File: src/rtl/phase_seq_pkg.sv
// Shared definitions for the phase sequencer and the control unit.
// Holds the MIPS opcode/function constants, the instruction-class enumeration,
// the phase index constants P0..P4, and a helper that builds a one-hot phase vector.
package phase_seq_pkg;

  localparam int NPH = 5;
  localparam int P0  = 0;
  localparam int P1  = 1;
  localparam int P2  = 2;
  localparam int P3  = 3;
  localparam int P4  = 4;

  // Primary opcodes
  localparam logic [5:0] OP_RTYPE  = 6'h00;
  localparam logic [5:0] OP_REGIMM = 6'h01;  // bgez / bltz
  localparam logic [5:0] OP_J      = 6'h02;
  localparam logic [5:0] OP_JAL    = 6'h03;
  localparam logic [5:0] OP_BEQ    = 6'h04;
  localparam logic [5:0] OP_BNE    = 6'h05;
  localparam logic [5:0] OP_BLEZ   = 6'h06;
  localparam logic [5:0] OP_BGTZ   = 6'h07;
  localparam logic [5:0] OP_ADDI   = 6'h08;
  localparam logic [5:0] OP_ADDIU  = 6'h09;
  localparam logic [5:0] OP_SLTI   = 6'h0A;
  localparam logic [5:0] OP_SLTIU  = 6'h0B;
  localparam logic [5:0] OP_ANDI   = 6'h0C;
  localparam logic [5:0] OP_ORI    = 6'h0D;
  localparam logic [5:0] OP_XORI   = 6'h0E;
  localparam logic [5:0] OP_LUI    = 6'h0F;
  localparam logic [5:0] OP_LB     = 6'h20;
  localparam logic [5:0] OP_LH     = 6'h21;
  localparam logic [5:0] OP_LW     = 6'h23;
  localparam logic [5:0] OP_LBU    = 6'h24;
  localparam logic [5:0] OP_LHU    = 6'h25;
  localparam logic [5:0] OP_SB     = 6'h28;
  localparam logic [5:0] OP_SH     = 6'h29;
  localparam logic [5:0] OP_SW     = 6'h2B;

  // R-type function codes
  localparam logic [5:0] FN_SLL   = 6'h00;
  localparam logic [5:0] FN_SRL   = 6'h02;
  localparam logic [5:0] FN_SRA   = 6'h03;
  localparam logic [5:0] FN_SLLV  = 6'h04;
  localparam logic [5:0] FN_SRLV  = 6'h06;
  localparam logic [5:0] FN_SRAV  = 6'h07;
  localparam logic [5:0] FN_JR    = 6'h08;
  localparam logic [5:0] FN_JALR  = 6'h09;
  localparam logic [5:0] FN_MFHI  = 6'h10;
  localparam logic [5:0] FN_MTHI  = 6'h11;
  localparam logic [5:0] FN_MFLO  = 6'h12;
  localparam logic [5:0] FN_MTLO  = 6'h13;
  localparam logic [5:0] FN_MULT  = 6'h18;
  localparam logic [5:0] FN_MULTU = 6'h19;
  localparam logic [5:0] FN_DIV   = 6'h1A;
  localparam logic [5:0] FN_DIVU  = 6'h1B;
  localparam logic [5:0] FN_ADD   = 6'h20;
  localparam logic [5:0] FN_ADDU  = 6'h21;
  localparam logic [5:0] FN_SUB   = 6'h22;
  localparam logic [5:0] FN_SUBU  = 6'h23;
  localparam logic [5:0] FN_AND   = 6'h24;
  localparam logic [5:0] FN_OR    = 6'h25;
  localparam logic [5:0] FN_XOR   = 6'h26;
  localparam logic [5:0] FN_NOR   = 6'h27;
  localparam logic [5:0] FN_SLT   = 6'h2A;
  localparam logic [5:0] FN_SLTU  = 6'h2B;

  typedef enum logic [2:0] {
    CLS_ALU,
    CLS_LOAD,
    CLS_STORE,
    CLS_BRANCH,
    CLS_JUMP,
    CLS_HILO,
    CLS_ILLEGAL
  } iclass_e;

  function automatic logic [NPH-1:0] phase_oh(input int idx);
    logic [NPH-1:0] v;
    v      = '0;
    v[idx] = 1'b1;
    return v;
  endfunction

endpackage

File: src/rtl/phase_seq_instr_class.sv
// Combinational instruction classifier.
// Ports: op, irfunc (instruction fields) -> cls (instruction class).
// Anything not recognised is reported as CLS_ILLEGAL.
module instr_class
  import phase_seq_pkg::*;
(
  input  logic [5:0] op,
  input  logic [5:0] irfunc,
  output iclass_e    cls
);

  always_comb begin
    cls = CLS_ILLEGAL;
    case (op)
      OP_RTYPE: begin
        case (irfunc)
          FN_JR, FN_JALR:                             cls = CLS_JUMP;
          FN_MULT, FN_MULTU, FN_DIV, FN_DIVU:         cls = CLS_HILO;
          FN_SLL, FN_SRL, FN_SRA, FN_SLLV, FN_SRLV, FN_SRAV,
          FN_MFHI, FN_MTHI, FN_MFLO, FN_MTLO,
          FN_ADD, FN_ADDU, FN_SUB, FN_SUBU,
          FN_AND, FN_OR, FN_XOR, FN_NOR, FN_SLT, FN_SLTU: cls = CLS_ALU;
          default:                                    cls = CLS_ILLEGAL;
        endcase
      end
      // REGIMM is split by the rt field, which is not visible here; every
      // REGIMM form this core supports (bgez/bltz) is a branch.
      OP_REGIMM, OP_BEQ, OP_BNE, OP_BLEZ, OP_BGTZ:    cls = CLS_BRANCH;
      OP_J, OP_JAL:                                   cls = CLS_JUMP;
      OP_ADDI, OP_ADDIU, OP_SLTI, OP_SLTIU,
      OP_ANDI, OP_ORI, OP_XORI, OP_LUI:               cls = CLS_ALU;
      OP_LB, OP_LH, OP_LW, OP_LBU, OP_LHU:            cls = CLS_LOAD;
      OP_SB, OP_SH, OP_SW:                            cls = CLS_STORE;
      default:                                        cls = CLS_ILLEGAL;
    endcase
  end

endmodule

File: src/rtl/phase_seq.sv
// Multi-cycle phase sequencer: drives a registered one-hot phase P0..P4 whose path
// depends on the instruction class latched in P1.
// Ports: clk/reset, run, op/irfunc, mem_ready, alu_busy in; p, stall, retire,
// illegal, cycle_count, retired_count out.
module phase_seq
  import phase_seq_pkg::*;
(
  input  logic        clk,
  input  logic        reset,
  input  logic        run,
  input  logic [5:0]  op,
  input  logic [5:0]  irfunc,
  input  logic        mem_ready,
  input  logic        alu_busy,
  output logic [4:0]  p,
  output logic        stall,
  output logic        retire,
  output logic        illegal,
  output logic [31:0] cycle_count,
  output logic [31:0] retired_count
);

  localparam logic [NPH-1:0] PH0 = phase_oh(P0);
  localparam logic [NPH-1:0] PH1 = phase_oh(P1);
  localparam logic [NPH-1:0] PH2 = phase_oh(P2);
  localparam logic [NPH-1:0] PH3 = phase_oh(P3);
  localparam logic [NPH-1:0] PH4 = phase_oh(P4);

  logic [NPH-1:0] p_q, p_d;
  iclass_e        cls_live, cls_q, cls_d;
  logic [31:0]    cycle_count_q, retired_count_q;
  logic           hold, done, ill;

  instr_class u_instr_class (
    .op     (op),
    .irfunc (irfunc),
    .cls    (cls_live)
  );

  always_comb begin
    p_d   = p_q;
    cls_d = cls_q;
    hold  = 1'b0;
    done  = 1'b0;
    ill   = 1'b0;
    case (p_q)
      PH0: begin
        if (run && mem_ready) p_d = PH1;
        else                  hold = 1'b1;
      end
      // P1 steers on the live class; the latched copy takes over from P2.
      PH1: begin
        cls_d = cls_live;
        if (cls_live == CLS_ILLEGAL) begin
          ill = 1'b1;
          p_d = PH0;
        end else begin
          p_d = PH2;
        end
      end
      PH2: begin
        case (cls_q)
          CLS_BRANCH: begin
            p_d  = PH0;
            done = 1'b1;
          end
          CLS_LOAD, CLS_STORE: p_d = PH3;
          CLS_HILO: begin
            if (alu_busy) hold = 1'b1;
            else          p_d  = PH4;
          end
          default: p_d = PH4;
        endcase
      end
      PH3: begin
        if (!mem_ready) begin
          hold = 1'b1;
        end else if (cls_q == CLS_STORE) begin
          p_d  = PH0;
          done = 1'b1;
        end else begin
          p_d = PH4;
        end
      end
      PH4: begin
        p_d  = PH0;
        done = 1'b1;
      end
      // Not reachable from reset; recover to fetch if the register is upset.
      default: p_d = PH0;
    endcase
  end

  always_ff @(posedge clk or posedge reset) begin
    if (reset) begin
      p_q             <= PH0;
      cls_q           <= CLS_ALU;
      cycle_count_q   <= '0;
      retired_count_q <= '0;
    end else begin
      p_q           <= p_d;
      cls_q         <= cls_d;
      cycle_count_q <= cycle_count_q + 32'd1;
      if (done) retired_count_q <= retired_count_q + 32'd1;
    end
  end

  // Pulses are masked while reset is high so an abandoned instruction never
  // shows a retire and the reset values appear immediately.
  assign p             = p_q;
  assign stall         = hold & ~reset;
  assign retire        = done & ~reset;
  assign illegal       = ill & ~reset;
  assign cycle_count   = cycle_count_q;
  assign retired_count = retired_count_q;

endmodule

File: config.mk
export PLATFORM = asap7
export DESIGN_NAME = phase_seq
export DESIGN_NICKNAME = d
export VERILOG_FILES = /design/src/rtl/phase_seq_pkg.sv /design/src/rtl/phase_seq_instr_class.sv /design/src/rtl/phase_seq.sv
export SDC_FILE = /design/constraint.sdc
export NUM_CORES = 1
export LEC_CHECK = 0
export BUFFER_PORTS_ARGS = -buffer_cell BUFx2_ASAP7_75t_R
export CORE_ASPECT_RATIO = 0.75
export CORE_MARGIN = 1
export CORE_UTILIZATION = 28
export CORNER = BC
export DETAILED_ROUTE_END_ITERATION = 7
export SYNTH_ARGS = -nofsm -noshare
export SYNTH_HDL_FRONTEND = slang
export SYNTH_SLANG_ARGS = --single-unit
File: constraint.sdc
# times in ps, capacitances in fF
create_clock -name clk -period 320 [get_ports clk]
set_input_delay 64 -clock clk [delete_from_list [all_inputs] [get_ports clk]]
set_output_delay 64 -clock clk [all_outputs]
set_load 0.5 [all_outputs]
* Yosys cells after proc, flatten, opt, wreduce, memory -nomap -nowiden
Memories as Yosys holds them, arrays and structs flattened.
Index checks and enable logic that the tools add are counted.
** Storage, ports and cells
- Bits in read-only memories :: 192
- Word-level logic and storage cells :: 75
- Memories kept :: 1
- Output and inout bits :: 72
- Input port bits :: 17
- Register bits :: 72
** Memories
- (name not given) :: depth 64, bits a word 3, read ports 1, clocked after memory_dff 0, wr ports 0, line phase_seq_instr_class.sv:16 : case (irfunc)
** Operators by class
- Muxes and demuxes :: 19
- Bitwise gates (word level) :: 4
- Reduce and logical (&&, ||, !) cells :: 9
- Add/subtract/negate cells :: 2
- Equality and inequality tests :: 36
** Operator list (number)
- 32-bit by 1-bit adder with 32-bit output, second input constant :: 2
- 6-bit by 4-bit equality test with 1-bit output, second input constant :: 8
- 6-bit equality test, second input constant :: 8
- 6-bit by 3-bit equality test with 1-bit output, second input constant :: 4
- 5-bit two-way mux :: 4
- 5-bit one-hot mux with 4 select lines :: 1
- 3-bit one-hot mux with 6 select lines :: 1
- 5-bit one-hot mux with 3 select lines :: 1
- 6-bit by 2-bit equality test with 1-bit output, second input constant :: 2
- 5-bit OR reduction :: 2
- 1-bit two-way mux :: 9
- 8-bit OR reduction :: 1
- 3-bit by 2-bit equality test with 1-bit output, second input constant :: 2
- 3-bit equality test, second input constant :: 2
- 6-bit by 1-bit equality test with 1-bit output, second input constant :: 1
- 6-bit logical NOT :: 1
- 1-bit one-hot mux with 3 select lines :: 2
- 5-bit by 1-bit equality test with 1-bit output, second input constant :: 1
- 5-bit by 2-bit equality test with 1-bit output, second input constant :: 1
- 5-bit by 3-bit equality test with 1-bit output, second input constant :: 1
- 5-bit by 4-bit equality test with 1-bit output, second input constant :: 1
- 5-bit equality test, second input constant :: 1
- 2-bit inequality test, second input constant :: 2
- 2-bit OR reduction :: 2
- other kinds (8) :: 10

* Depth between registers and ports, before layout
Gate-level depths: netlist (run 1).
- Depth in word-level cells :: 7
- Gate-level depth with buffers :: 8
- Depth with buffers taken out :: 7

* By module
From an unflattened synthesis (run 1), not the netlist that was laid out.
** Second synthesis, totals
- Cells, all modules :: 385
- Area, all modules :: 55.914 sq um
** By module, submodules not included
- phase_seq :: area each 52.357 sq um, instances 1, cells an instance 344, sequential area each 27.294 sq um
- instr_class :: area each 3.558 sq um, instances 1, cells an instance 41, sequential area each 0.000 sq um

* Least setup slack after synthesis (run 1)
No wires, ideal clock.
- Path type :: input port to output port
- Start point :: in reset
- End point :: out illegal
- Buffers on the path :: 0
- Setup slack :: -10.4 ps
- Arrival time :: 266.4 ps
- Data required time :: 256.0 ps
- Stages :: 2
- Cell sequence :: INVx1 AND3x1
** Between the ends
- Cells in the longest elaborated chain, start to end :: 2
** RTL lines
- from (decl) :: line phase_seq.sv:9 : input logic reset,
- 1-bit NOT :: line phase_seq.sv:113 : assign illegal = ill & ~reset;
- 1-bit AND :: line phase_seq.sv:113
- to (decl) :: line phase_seq.sv:18 : output logic illegal,
No other way between the ends.

* Final worst setup path (run 1)
- Start point :: reg p_q[4], in the netlist p[4]
- End point :: out stall
** Between the ends
- Cells in the longest elaborated chain, start to end :: 3
- Elaborated cells on any way between the ends :: 5
- Those cells by class :: eq/ne (3); mux (1); bitwise (1)
** RTL lines
- from (decl) :: line phase_seq.sv:29 : logic [NPH-1:0] p_q, p_d;
- from (signal assigned) :: line phase_seq.sv:101 : p_q <= p_d;
- 5-bit by 4-bit equality test with 1-bit output (tied with other cells) :: line phase_seq.sv:46 : case (p_q)
- 1-bit one-hot mux with 3 select lines * :: line phase_seq.sv:46
- 1-bit AND * :: line phase_seq.sv:111 : assign stall = hold & ~reset;
- to (decl) :: line phase_seq.sv:16 : output logic stall,
Every way passes the cells marked *; elsewhere a longest branch is shown, timed or not.

==> results of run 1 <==
-- metal layers --
metal,up-vias,wire (um)
M7,-,0
M6,0,0
M5,0,30
M4,48,133
M3,208,462
M2,2120,437
M1,1473,-
-- power breakdown --
group | total [uW] | switching, uW | internal (uW)
Combinational | 187 | 92.5 | 94.7
Sequential | 290 | 24.5 | 265
Clock | 261 | 115 | 146
-- sequential cells by signal, indices dropped and copies added, names as in the netlist --
name	cells
retired_count	32
cycle_count	32
cls_q	3
p	5
-- stage by stage --
stage / total power [uW] / instances / hold WS [ps] / util
after floorplan: 430 / 441 / 38.1 / -
after global placement: 468 / 616 / 40.0 / 0.351
after detailed placement: 469 / 616 / 41.7 / 0.351
after CTS: 739 / 634 / 18.4 / 0.362
after global routing: 767 / 637 / 17.4 / 0.363
final: 738 / 637 / 20.4 / 0.363
-- synthesized netlist by cell type, drive strengths merged --
| master | instances | area (um^2) |
|---|---|---|
| DFFASRHQN | 72 | 27.3 |
| AOI21 | 2 | 0.233 |
| NOR3 | 1 | 0.160 |
| AND4 | 1 | 0.102 |
| AO221 | 2 | 0.292 |
| OR4 | 19 | 1.97 |
| OA211 | 4 | 0.467 |
| OR5 | 11 | 1.28 |
| AO32 | 2 | 0.233 |
| TIEHI | 1 | 0.0437 |
| AOI221 | 1 | 0.204 |
| NAND2 | 5 | 0.437 |
| NOR2 | 11 | 0.962 |
| BUF | 4 | 0.292 |
| AND5 | 2 | 0.233 |
| OA21 | 7 | 0.714 |
| OR2 | 6 | 0.525 |
| AND3 | 7 | 0.612 |
| OR3 | 33 | 2.90 |
| INV | 86 | 3.76 |
| AND2 | 15 | 1.31 |
| XOR2 | 2 | 0.321 |
| AO21 | 10 | 0.875 |
| XNOR2 | 51 | 8.19 |
| OAI21 | 15 | 1.75 |
-- worst max-delay path: stages (launching register included) --
cell,delay (ps)
DFFASRHQNx1,47
INVx1,15
OR3x1,25
OR3x1,26
OR5x1,39
OAI21x1,11
AND2x2,18
BUFx2,12
-- final cells by class --
type,count,area [um^2],share of cell area
timing repair buffer,96,7.12,0.102
clock inverter,1,0.0729,0.00105
multi-input combinational,207,23.8,0.341
inverter,86,3.78,0.0542
sequential,72,27.3,0.392
tie,72,3.15,0.0452
tap,88,2.57,0.0369
clock buffer,15,1.88,0.0270
-- final timing paths --
kind	depth (start not counted)	slack, ps	to	from
max	7	15	stall	p[4]
min in group clk	3	36	p[3]	mem_ready
min	2	20	p[1]	reset
max in group asynchronous	3	198	p[0]	reset
min reg2reg	0	40	cycle_count[0]	cycle_count[0]
max reg2reg	7	31	cycle_count[31]	cycle_count[0]
-- cells by family after synthesis --
| logic type | Yosys count | synth area share |
|---|---|---|
| flops | 72 | 0.495 |
| other cells | 1 | 0.000793 |
| buf+inv | 90 | 0.0735 |
| simple gates | 111 | 0.190 |
| compound gates | 43 | 0.0864 |
| xor+xnor | 53 | 0.154 |
-- timing repair --
| action | CTS | global route |
|---|---|---|
| pin swaps | 0 | 1 |
| setup buffers | 2 | 3 |
| hold buffers | 0 | 0 |
| cloned | 0 | 0 |
| endpoints found under the setup margin | 1 | 1 |
==> summary.txt, run 1 <==
Final layout
  • Commonest cells after routing, fill and taps aside: BUFx2 (90), INVx1 (85), DFFASRHQNx1 (72), TIEHIx1 (72), XNOR2x2 (50)
  • Nets: 561
  • Fillers: 936
  • Finished layout cell area: 69.6 um^2
  • Most common cell after layout, fill and taps aside: BUFx2
  • Ratio of cells with drive above 1 in the final layout: 0.364
  • Layout Area Growth over Synthesis: 26.2%
  • # diodes: 0

Clock tree
  • Root Driver: BUFx4
  • CTS tree: built
  • CTS Buf Count: 9
  • Clock Latency Late Sink: 48 ps
  • Deepest clock path buffer count: 2
  • # clock sinks: 72
  • Clk slew on worst S/H paths: 16 ps
  • PostCTS Resize Cnt: 0
  • H-Tree Depth: 3

STA
  • Fin crit period: 305 ps
  • Relative slew slack: 0.458
  • RSZ-0062 raised after global routing: false
  • Slew Limit Fails: 0
  • Total negative setup slack: 0 ps
  • Final setup vio count: 0
  • Final Cycle Share: 0.955
  • Hold Fails Final Rpt: 0
  • Setup ws final: 14.5 ps
  • Highest clock rate: 3270 MHz
  • Worst Clk Skew: approximately 2.8 ps
  • Slew of the pin with the lowest slew margin: about 170 ps

Critical path
  • Startpoint class of the critical path: flop
  • Req. time, crit path: 256 ps
  • Crit end category: primary output
  • Highest fanout seen on the critical path: 4
  • Worst Path Arrival: 241 ps
  • Critical path class: reg -> out

Routing
  • Vias per cell: 6.04
  • Post-DRT Antenna Nets: 0
  • Drt pass-1 iters: 3
  • Drt initial violations: 102
  • Routed vias: 3,849
  • Final WL: 1.06 mm
  • # DRC: 0
  • Drt wl/cell: ~1.7 um

Floorplan
  • Die area: ~260 um^2
  • Core Region: 192 um^2
  • Io pins: 89
  • Cell Rows: 44
  • Starting density of the core: 0.288
  • Die Ht: 14.2 um
  • Die Width: 18.2 um

Power and ir drop
  • Pleak: 0.0371 uW
  • Max rail drop VDD: 2.98 mV
  • Power per cell area: 10,600 nW/um^2

Synth
  • Post-synthesis sequential area ratio: 0.495
  • Unique masters post-synth: 28
  • Avg Cell Area, Syn: 0.149 um^2
  • Post-Syn Area: 55.2 um^2
  • Syn Inst Count: 370
  • Synthesis warning total: 1
  • Seq cells post-synth: 72

Global route
  • All-layer global routing usage: 0.0521
  • GR Overflow Total: 0
  • Largest net degree at the start of global routing: 66
  • M4 Track Usage GR: 0.0358
  • GR peak layer: M2
  • First-pass GRT wire length: roughly 1.7 mm
  • M3 Track Usage GR: 0.0903
  • M2 Track Usage GR: 0.119
  • Vias in the first global route: 3,615

Place
  • DP Worst Slack: 32.6 ps
  • Buffers on Ports: approximately 90
  • Post-detail-place hpwl: 814 um
  • GPL Wtd Cong: 0.504
  • Cell Area, Placed: 67.2 um^2

Min path
  • Worst Hold Class: in -> async

Run status
  • Status: finished clean

Job
  • Maxcap violations: 0
No activity file was read; power rests on OpenSTA's default activity.
==> run 2, diff against run 1 <==
--- a/config.mk
+++ b/config.mk
@@ -11,6 +11,7 @@
 export CORE_UTILIZATION = 28
 export CORNER = BC
 export DETAILED_ROUTE_END_ITERATION = 7
+export SETUP_SLACK_MARGIN = 5.0
 export SYNTH_ARGS = -nofsm -noshare
 export SYNTH_HDL_FRONTEND = slang
 export SYNTH_SLANG_ARGS = --single-unit
==> constraint.sdc (replaced) <==
# times in ps, capacitances in fF
create_clock -name clk -period 320 [get_ports clk]
set_input_delay 64 -clock clk [delete_from_list [all_inputs] [get_ports clk]]
set_output_delay 64 -clock clk [all_outputs]
set_load 1 [all_outputs]
==> run 2 against run 1 <==
- clock power fell by 8.0%
- die area unchanged
- fmax hardly changed
- cell area down 0.21%
- final cell count grew 0.16%
- register-to-register slack worse by 2 ps
- critical path depth unchanged
- sequential share of layout area is 0.082 points higher
- combinational power up 2%
- total power is 2.4% lower
- clock skew grew 0.72 ps
- first-iteration DRC count shrank 16%
- highest routed layer unchanged
==> summary.txt, run 2 (synthesis results as in run 1) <==
Critical path
  • Crit end category: primary output
  • CP startpoint: p[0]
  • Highest fanout seen on the critical path: 4
  • Req. time, crit path: 256 ps
  • Startpoint class of the critical path: flop
  • Worst Path Arrival: between 200 and 250 ps
  • Reg2reg start: cycle_count[0]
  • Crit-path cells: INVx1 > OR3x1 > OR3x1 > OR5x1 > OAI21x1 > AND2x2 > BUFx2
  • Cell repeated most along the worst path: OR3x1
  • Critical-path top delay cell: DFFASRHQNx1
  • CP peak stage delay: 45 ps
  • Critical path class: reg -> out
  • Largest delay share family, worst path: simple AND/OR/NAND/NOR gates
  • Buf/Inv on CP: 2

STA
  • Slew Limit Fails: 0
  • RSZ-0062 raised after global routing: false
  • Fin Hold WS: 19.3 ps
  • Total negative setup slack: 0 ps
  • Worst Clk Skew: about 3.5 ps
  • Final setup vio count: 0
  • Slew of the pin with the lowest slew margin: between 150 and 200 ps
  • Highest clock rate: around 3300 MHz
  • Final Cycle Share: 0.954
  • Fin crit period: 305 ps
  • Relative slew slack: 0.483
  • Hold Fails Final Rpt: 0

Clock tree
  • CTS Hold Bufs: 0
  • Root Driver: BUFx4
  • CTS tree: built
  • H-Tree Depth: 3
  • Clk slew on worst S/H paths: between 15 and 20 ps
  • Clock Latency Late Sink: 49 ps
  • Deepest clock path buffer count: 2
  • CTS Buf Count: 9
  • # clock sinks: 72
  • PostCTS Resize Cnt: 0

Final layout
  • Nets: approximately 560
  • Multi-input logic area: 23.8 um^2
  • Commonest cells after routing, fill and taps aside: BUFx2 (89), INVx1 (85), DFFASRHQNx1 (72), TIEHIx1 (72), XNOR2x2 (50)
  • FF/Latch Area: between 20 and 30 um^2
  • Fillers: 921
  • Ratio of cells with drive above 1 in the final layout: 0.365
  • Core Util, Final: 0.362
  • Final std cells w/o fill: 638
  • Finished layout cell area: around 69 um^2
  • Layout Area Growth over Synthesis: 26.0%
  • Most common cell after layout, fill and taps aside: BUFx2
  • # diodes: 0

Place
  • Cell Area, Placed: 67.2 um^2
  • Buffers on Ports: between 80 and 90
  • Placed Instances: between 600 and 700
  • GPL Wtd Cong: 0.507
  • Post-detail-place hpwl: 818 um

Floorplan
  • Die Ht: ~14 um
  • Die area: 258 um^2
  • Core Region: 192 um^2
  • Cell Rows: 44
  • Io pins: between 80 and 90
  • Die Width: ~18 um
  • Starting density of the core: 0.288

Routing
  • Drt initial violations: between 80 and 90
  • Post-DRT Antenna Nets: 0
  • # DRC: 0
  • Final WL: between 1 and 1.5 mm
  • Drt wl/cell: 1.68 um
  • Routed vias: 3,925
  • Vias per cell: roughly 6.2
  • Drt pass-1 iters: 4

Min path
  • Worst Hold Class: in -> async

Global route
  • Largest net degree at the start of global routing: 66
  • First-pass GRT wire length: 1.74 mm
  • GR Overflow Total: 0
  • Vias in the first global route: 3,686
  • All-layer global routing usage: 0.0527

Power and ir drop
  • Power per cell area: 10,400 nW/um^2
  • Max rail drop VDD: 2.76 mV
  • Pleak: 0.0370 uW

Job
  • Maxcap violations: 0

Run status
  • Status: finished clean
==> run 2: cell types whose count changed in the layout (fill, tap and decap cells not counted), sizes merged <==
cell  delta
INV      +3
BUF      -2
==> run 2: layout make-up <==
cell class | count | area share
Sequential cell | 72 | 0.393
Multi-Input combinational cell | 207 | 0.342
Timing Repair Buffer | 97 | 0.104
Inverter | 86 | 0.0543
Tie cell | 72 | 0.0453
Tap cell | 88 | 0.0369
Clock buffer | 12 | 0.0201
Clock inverter | 4 | 0.00462
==> run 2: repair_timing <==
action / CTS / global route
setup buffers: 4 / 2
endpoints found under the setup margin: 1 / 1
pin swaps: 1 / 0
==> run 2: power by group <==
group          leakage, uW  total, uW  internal (uW)  switching, uW
Clock              0.00134        240            113            127
Combinational       0.0276        191           95.2           96.2
Sequential         0.00806        289            265           24.2
Total               0.0370        721            473            247
==> run 2: final timing paths <==
| kind | end | slack, ps | cells after the start |
|---|---|---|---|
| max in group asynchronous | p[0] | 193 | 3 |
| min in group clk | p[3] | 34 | 3 |
| worst min-delay path | retired_count[22] | 19 | 2 |
| worst max-delay path | stall | 15 | 7 |
| worst max register to register | cycle_count[31] | 29 | 7 |
| worst min register to register | cycle_count[0] | 39 | 0 |
==> run 2: worst reg2reg max path, stage delays in order, from the launching register on <==
cell	delay (ps)
DFFASRHQNx1	54
OR4x2	42
OR3x2	28
OR4x2	39
OR4x1	38
OR4x1	37
OR3x1	28
XNOR2x1	10
==> run 2: routing by layer <==
metal / GRT usage / vias to the layer above / wire [um]
M1: - / 1475 / -
M6: 0 / 0 / 0
M3: 0.0939 / 253 / 472
M5: 0.0169 / 0 / 34
M7: 0 / - / 0
M2: 0.120 / 2148 / 427
M4: 0.0298 / 49 / 140
==> run 2: stage by stage <==
step	setup slack, ps	total power [uW]
3_3_place_gp	33.4	471
4_1_cts	6.98	719
3_5_place_dp	32.6	472
2_1_floorplan	33.0	433
5_1_grt	6.12	747
6_report	14.7	721
==> run 3, diff against run 2 <==
--- a/config.mk
+++ b/config.mk
@@ -5,7 +5,7 @@
 export SDC_FILE = /design/constraint.sdc
 export NUM_CORES = 1
 export LEC_CHECK = 0
-export BUFFER_PORTS_ARGS = -buffer_cell BUFx2_ASAP7_75t_R
+export BUFFER_PORTS_ARGS = -buffer_cell BUFx3_ASAP7_75t_R
 export CORE_ASPECT_RATIO = 0.75
 export CORE_MARGIN = 1
 export CORE_UTILIZATION = 28
==> run 3 against run 2 <==
- clock-buffer cell count up 2
- global-route usage down 0.053 points
- routed wire length down 0.56%
- register-to-register slack better by 2 ps
- cell area up 2.4%
- setup slack worse by 0.16 ps
- final cell count up 0.16%
- total power up 4.8%
- non-clock buffer count up 2
- clock power up 8%
- critical path type unchanged
- largest cell class unchanged
- largest power group unchanged
==> summary.txt, run 3 (synthesis results as in run 1) <==
Run status
  • Status: finished clean

Routing
  • # DRC: 0
  • Drt wl/cell: 1.67 um
  • WL M3: 485 um
  • Final WL: about 1.1 mm
  • Post-DRT Antenna Nets: 0
  • Uppermost routed layer: M5
  • Drt pass-1 iters: 2
  • Drt initial violations: 111
  • Routed M2 length: 419 um
  • M4 routed WL: 138 um
  • Routed vias: 3,815
  • Vias per cell: 5.97

Critical path
  • Crit-path cells: INVx1 > OR3x1 > OR3x1 > OR5x1 > OAI21x1 > AND2x2 > BUFx3
  • Startpoint class of the critical path: flop
  • Crit end category: primary output
  • Cell repeated most along the worst path: OR3x1
  • Highest fanout seen on the critical path: 4
  • R2R Setup Slk: 31 ps
  • Worst Path Arrival: 241 ps
  • CP peak stage delay: ~44 ps
  • Critical path class: reg -> out
  • Buf/Inv on CP: 2
  • Critical-path top delay cell: DFFASRHQNx1
  • Req. time, crit path: between 200 and 300 ps
  • R2r endpoint: cycle_count[31]
  • Reg2reg start: cycle_count[0]
  • R2R depth: 7
  • Largest delay share family, worst path: simple AND/OR/NAND/NOR gates

Job
  • Maxcap violations: 0

Final layout
  • Commonest cells after routing, fill and taps aside: BUFx3 (99), INVx1 (84), DFFASRHQNx1 (72), TIEHIx1 (72), XNOR2x2 (50)
  • Layout Area Growth over Synthesis: 28.9%
  • Core Util, Final: 0.371
  • # diodes: 0
  • Most common cell after layout, fill and taps aside: BUFx3
  • Ratio of cells with drive above 1 in the final layout: 0.368
  • Final std cells w/o fill: 639
  • Nets: 564

STA
  • Hold Fails Final Rpt: 0
  • Total negative setup slack: 0 ps
  • Highest clock rate: 3270 MHz
  • Fin crit period: about 310 ps
  • Final Cycle Share: 0.955
  • Final setup vio count: 0
  • Relative slew slack: 0.513
  • Slew Limit Fails: 0
  • Worst Clk Skew: 3.34 ps
  • Fin Hold WS: 18.6 ps
  • Slew of the pin with the lowest slew margin: 156 ps
  • RSZ-0062 raised after global routing: false

Floorplan
  • Core Region: ~190 um^2
  • Starting density of the core: 0.288
  • Die area: approximately 260 um^2
  • Io pins: 89
  • Die Ht: 14.2 um
  • Die Width: 18.2 um
  • Cell Rows: between 40 and 50

Clock tree
  • Clk slew on worst S/H paths: 17 ps
  • Root Driver: BUFx4
  • Deepest clock path buffer count: 2
  • CTS Hold Bufs: 0
  • # clock sinks: 72
  • H-Tree Depth: 3
  • CTS Buf Count: 9
  • CTS tree: built
  • Clock Latency Late Sink: about 48 ps

Power and ir drop
  • Int Pwr: 516 uW
  • Clock power frac: 0.344
  • Sw Ratio: 0.317
  • Sw Pwr: 239 uW
  • Max rail drop VDD: 2.63 mV
  • Comb power frac: 0.272
  • Flop pwr share: 0.383
  • Pleak: between 0.04 and 0.05 uW
  • Power per cell area: 10,600 nW/um^2

Global route
  • GR Overflow Total: 0
  • Vias in the first global route: between 3,000 and 4,000
  • First-pass GRT wire length: 1.74 mm
  • Largest net degree at the start of global routing: 66
  • All-layer global routing usage: 0.0522

Place
  • GPL Wtd Cong: approximately 0.50
  • Post-detail-place hpwl: 827 um
  • Buffers on Ports: 88
  • Placed Instances: 616

Min path
  • Worst Hold Class: in -> async
[run 3: cell type report]
type / count / area (um^2)
well taps: 88 / 2.57
flip-flops and latches: 72 / 27.3
fillers: 933 / 121
multi-input cells: 207 / 23.8
inverters: 86 / 3.79
clock buffers: 14 / 1.81
tie cells: 72 / 3.15
repair buffers: 99 / 8.66
clock inverters: 1 / 0.0875
[run 3: how the worst max path moves through the flow]
stage	from	endpoint	slack (ps)	depth (start not counted)
after global routing	p[4]	stall	6	7
final	p[4]	stall	15	7
after global placement	cycle_count[0]	cycle_count[31]	36	7
after CTS	p[0]	stall	7	7
after floorplan	cycle_count[0]	cycle_count[31]	33	7
after detailed placement	cycle_count[0]	cycle_count[31]	33	7
[run 3: metrics by stage]
stage	setup WS, ps	total power [uW]	area (um^2)
finish	14.6	755	71.1
global route	5.59	782	71.1
CTS	6.90	747	70.8
detailed placement	32.7	479	68.5
global placement	35.9	478	68.5
floorplan	33.0	433	58.3
[run 3: per-layer routing]
layer / up-vias / global-route usage
M3: 213 / 0.0947
M4: 44 / 0.0312
M7: - / 0
M2: 2080 / 0.118
M1: 1478 / -
M5: 0 / 0.0135
M6: 0 / 0
[run 3: repair_timing]
item                                    in CTS  in global routing
setup buffers                                4                  4
gates resized for setup                      0                  1
pin swaps                                    1                  0
endpoints found under the setup margin       1                  1
[run 3: worst reg2reg max path: cells and delay by family, from the launching register on]
kind	cells	stage delay [ps]
simple gates	6	213
flops	1	54
xor+xnor	1	10
[run 3: power groups by stage]
stage          sequential [uW]  combinational (uW)  clock (uW)
4_1_cts                    289                 191         267
2_1_floorplan              296                 137           0
3_3_place_gp               299                 179           0
3_5_place_dp               300                 179           0
5_1_grt                    291                 215         277
6_report                   290                 206         260
